[config.mk]
export PLATFORM = ihp-sg13g2
export DESIGN_NAME = inv_add_round_key_stage
export DESIGN_NICKNAME = d
export VERILOG_FILES = /design/src/rtl/inv_add_round_key_stage.sv
export SDC_FILE = /design/constraint.sdc
export NUM_CORES = 2
export LEC_CHECK = 0
export BUFFER_PORTS_ARGS = -buffer_cell sg13g2_buf_4
export CAP_MARGIN = 30
export CORE_MARGIN = 22
export CORE_UTILIZATION = 64
export DETAILED_ROUTE_END_ITERATION = 16
export PLACE_DENSITY = 0.94
export SKIP_LAST_GASP = 1
export SLEW_MARGIN = 10
export SYNTH_ARGS = -nofsm -noshare
export SYNTH_HDL_FRONTEND = slang
export SYNTH_SLANG_ARGS = --single-unit
[constraint.sdc]
create_clock -name clk -period 1.91 [get_ports clk]
set_input_delay 0.0955 -clock clk [delete_from_list [all_inputs] [get_ports clk]]
set_output_delay 0.0955 -clock clk [all_outputs]
set_load 0.02 [all_outputs]
[src/rtl/inv_add_round_key_stage.sv]
// AES-128 decryption AddRoundKey stage: XORs each state beat with the round key
// chosen by its round index, behind a single valid/ready output register.
module inv_add_round_key_stage #(
   parameter int DW  = 128,
   parameter int NR  = 10,
   parameter int RIW = 4
) (
   input  logic           clk,
   input  logic           rst_n,
   input  logic           key_wr_en,
   input  logic [RIW-1:0] key_wr_idx,
   input  logic [0:DW-1]  key_wr_data,
   output logic [NR:0]    key_loaded,
   input  logic           in_valid,
   output logic           in_ready,
   input  logic [0:DW-1]  in_state,
   input  logic [RIW-1:0] in_round,
   output logic           out_valid,
   input  logic           out_ready,
   output logic [0:DW-1]  out_state,
   output logic [RIW-1:0] out_round,
   output logic           out_last,
   output logic           out_err
);

   localparam logic [RIW-1:0] LAST_IDX = RIW'(NR);

   logic [0:DW-1]     key_mem [0:NR];
   logic [NR:0]       key_loaded_q;
   logic [NR:0]       wr_hit;
   logic [2**RIW-1:0] loaded_ext;
   logic [RIW-1:0]    rd_idx;
   logic              key_hit;
   logic              accept;

   logic              out_valid_q, out_valid_d;
   logic [0:DW-1]     out_state_q, out_state_d;
   logic [RIW-1:0]    out_round_q, out_round_d;
   logic              out_last_q, out_last_d;
   logic              out_err_q, out_err_d;

   // One-hot write decode; indices above NR match no entry and are ignored.
   genvar gi;
   generate
      for (gi = 0; gi <= NR; gi++) begin : g_wr_hit
         assign wr_hit[gi] = key_wr_en && (key_wr_idx == RIW'(gi));
      end
   endgenerate

   always_ff @(posedge clk) begin
      if (key_wr_en && (key_wr_idx <= LAST_IDX)) begin
         key_mem[key_wr_idx] <= key_wr_data;
      end
   end

   always_ff @(posedge clk) begin
      if (!rst_n) begin
         key_loaded_q <= '0;
      end else begin
         key_loaded_q <= key_loaded_q | wr_hit;
      end
   end

   // Reads see pre-write contents, so a key written this cycle applies next cycle.
   assign loaded_ext = (2**RIW)'(key_loaded_q);
   assign key_hit    = loaded_ext[in_round];
   assign rd_idx     = (in_round <= LAST_IDX) ? in_round : '0;

   assign in_ready = !out_valid_q || out_ready;
   assign accept   = in_valid && in_ready;

   always_comb begin
      out_valid_d = out_valid_q;
      out_state_d = out_state_q;
      out_round_d = out_round_q;
      out_last_d  = out_last_q;
      out_err_d   = out_err_q;
      if (accept) begin
         out_valid_d = 1'b1;
         out_round_d = in_round;
         out_last_d  = (in_round == '0);
         if (key_hit) begin
            out_state_d = in_state ^ key_mem[rd_idx];
            out_err_d   = 1'b0;
         end else begin
            out_state_d = in_state;
            out_err_d   = 1'b1;
         end
      end else if (out_valid_q && out_ready) begin
         out_valid_d = 1'b0;
      end
   end

   always_ff @(posedge clk) begin
      if (!rst_n) begin
         out_valid_q <= 1'b0;
         out_state_q <= '0;
         out_round_q <= '0;
         out_last_q  <= 1'b0;
         out_err_q   <= 1'b0;
      end else begin
         out_valid_q <= out_valid_d;
         out_state_q <= out_state_d;
         out_round_q <= out_round_d;
         out_last_q  <= out_last_d;
         out_err_q   <= out_err_d;
      end
   end

   assign key_loaded = key_loaded_q;
   assign out_valid  = out_valid_q;
   assign out_state  = out_state_q;
   assign out_round  = out_round_q;
   assign out_last   = out_last_q;
   assign out_err    = out_err_q;

endmodule
==> results_dict.tcl <==
set metrics [dict create \
    run_status "finished, violations left" \
    violations "fanout limit" \
    final_util 0.808 \
    antenna_found_initial 0 \
    fin_crit_sh 0.990 \
    area_delta_synth_final_pct 25.1 \
    worstPathArrival_ns 2.19 \
    vias 74475 \
    drive_gt1_frac 0.102 \
    cp.required_ns 2.21 \
    grt_start_max_net_pins 17 \
    path_buf_inv 2 \
    netSwitchingFraction 0.209 \
    ys_warn_count 1 \
    slew_headroom 0.787 \
    clk_latency_ns 0.44 \
    drv_slew 0 \
    firstDrtPassIters 5 \
    synth_seq_cells 1554 \
    antenna_left 0 \
    cap_violations 0 \
    vias_per_cell 7.63 \
    dp_hpwl_mm 267 \
    tightest_slew_ns 0.535 \
    hold_viol 0 \
    gp_congestion 0.546 \
    drv_fanout 1 \
    antenna_cells 0 \
    cts_max_level 5 \
    row_count 123 \
    clock-sinks 1554 \
    final_net_count 10033 \
    ios 416 \
    setup_viol_count_final 0 \
    drc 0 \
    gr-total-overflow 0 \
    cts_buffers 244 \
    p_sw_mw 20.6 \
    coreArea_um2 218000 \
    cp_slowest_cell "buf_2" \
    setup_slack_ns 0.0187 \
    die_x_um 513 \
    power.density_nw_per_um2 561 \
    fmax_mhz 529 \
    critPathMaxStageDelay_ns 0.28 \
    cts_setup_buffers 0 \
    start_util 0.646 \
    crit_family "buffers and inverters" \
    cts-root-buf "buf_16" \
    grt_pass1_wl_mm 638 \
    dp_slack_ns -0.0981 \
    dieArea_um2 263000 \
    ys.flop_type "dfrbpq_1" \
    fin_skew_ns 0.0169 \
    period_minus_slack_ns 1.89 \
    cts_tree "built" \
    crit_fanout 8 \
    yosysSeqAreaShare 0.541 \
    synthCells 6866 \
    wl_mm 451 \
    p_seq_frac 0.572 \
    io_buffers 415 \
    combPwrFrac 0.127 \
    clk_pin_slew_ns 0.03 \
    grt_setup_unrepaired "true" \
    drt_iter0_markers 9334 \
    wire_per_inst_um 46.2 \
    grt_pass1_vias 70889 \
    tap_cells 0 \
    total_power_mw 98.7 \
    netlist_area_um2 141000 \
    intPower_mw 78.0 \
    ys_types 32 \
    ir_drop_uv 29500 \
    syn_avg_cell_area_um2 20.5 \
    p_leak_nw 4370 \
    critPathCaptureType "register" \
    clock_path_buffers 4 \
    hold_path.class "in2reg" \
    clkPwrFrac 0.302 \
    crit_chain "mux2_1, or2_1, and2_1, buf_1, buf_2, a22oi_1, o21ai_1, and4_1" \
    critPathKind "reg2reg" \
    fp.dieH_um 513 \
    start_kind "register" \
    track_usage 0.214 \
]
-- power by group through the flow --
| stage | Clock (mW) | Sequential (mW) | Combinational, mW |
|---|---|---|---|
| floorplan | 0 | 54.9 | 7.63 |
| global placement | 0 | 55.5 | 9.91 |
| detailed placement | 0 | 55.9 | 10.5 |
| CTS | 28.9 | 55.9 | 11.5 |
| global route | 30.5 | 56.6 | 13.1 |
| finish | 29.8 | 56.4 | 12.5 |
-- cell families (layout without fill, tap and decap cells) --
logic type,count (synthesis),count (layout),share of synthesized area
flip-flops,1554,1554,0.541
buffers and inverters,832,2179,0.0591
other,1,1554,0.0000516
multiplexers,1445,1445,0.189
AND/OR/NAND/NOR,1741,1741,0.112
AO/OA/AOI/OAI,1293,1293,0.0983
-- final timing paths --
path	startpoint	end	slack [ns]	cells after the start
worst max register to register	key_loaded[4]$_SDFF_PN0_	out_state[41]$_SDFFE_PN0P_	0.02	8
worst min register to register	key_mem[10][121]$_DFFE_PP_	key_mem[10][121]$_DFFE_PP_	0.30	2
worst min-delay path	key_wr_idx[2]	key_mem[1][21]$_DFFE_PP_	0.12	4
worst max-delay path	key_loaded[4]$_SDFF_PN0_	out_state[41]$_SDFFE_PN0P_	0.02	8
-- worst min-delay path: stages --
cell    delay, ns
buf_4        0.09
nor3_1       0.08
buf_8        0.12
mux2_1       0.10
-- metrics by stage --
step                setup TNS (ns)  area (um^2)  cells  hold slack, ns
global route              -0.00297       176000   9766          0.0299
detailed placement          -0.210       160000   9259           0.272
global placement           -0.0181       160000   9259           0.265
CTS                              0       176000   9766         0.00748
finish                           0       176000   9766           0.119
floorplan                        0       152000   8419           0.191
-- per-layer routing --
metal	wire length, um	track usage	up-vias
Metal1	-	-	29875
Metal2	196000	0.518	35693
Metal3	170000	0.287	8473
Metal4	82000	0.0769	434
Metal5	4050	0.00212	-
-- placed cells by master, fill, tap and decap left out --
master and count:
or2_1 214, nand2_1 431, nand4_1 39, nand2b_1 365
mux4_1 22, nor3_1 81, a21o_1 101, and4_1 128
nand3_1 1, a21oi_2 3, nor2_1 311, nor2b_2 2
nor3_2 1, mux2_1 1423, dlygate4sd3_1 259, dfrbpq_1 1554
tiehi 1554, and2_1 9, a22oi_1 69, buf_16 248
buf_1 834, and3_1 22, buf_4 469, nand3b_1 20
nor2b_1 6, inv_1 98, inv_2 1, nor2_2 1
or3_1 110, o21ai_1 594, a221oi_1 296, buf_8 67
buf_2 203, a21oi_1 230
-- area by class of cell --
type                            instances  area, um^2
Fill cell                            6210       41800
Inverter                               99         541
Tie cell                             1554       11300
Multi-Input combinational cell       4479       56300
Timing Repair Buffer                 1832       20500
Sequential cell                      1554       76100
Clock buffer                          248       11200
-- state kept, by name, summed over array words and instances, names as in the netlist --
register and cells:
key_loaded 11, key_mem 1408, out_err 1, out_last 1, out_round 4, out_state 128
out_valid 1
-- repair_timing --
action / in CTS / in global routing
setup endpoints to repair: 0 / 17
hold buffers: 259 / 0
resized for setup: 0 / 6
hold endpoints to repair: 1267 / 0
-- synth_stat cells (69+ instances only) --
library cell     n  area share
a221oi_1       296       0.031
dfrbpq_1      1554        0.54
a21o_1         101      0.0091
nor2_1         311       0.016
or3_1          110      0.0099
a22oi_1         69      0.0053
nand2_1        431       0.022
mux2_1        1423        0.18
a21oi_1        232       0.015
nor3_1          82      0.0053
o21ai_1        594       0.038
buf_8           77       0.013
buf_2          304       0.020
nand2b_1       365       0.024
or2_1          214       0.014
and4_1         128       0.013
buf_1          267       0.014
buf_4           84      0.0087
inv_1           98      0.0038
Power figures use the tool's default switching activity.
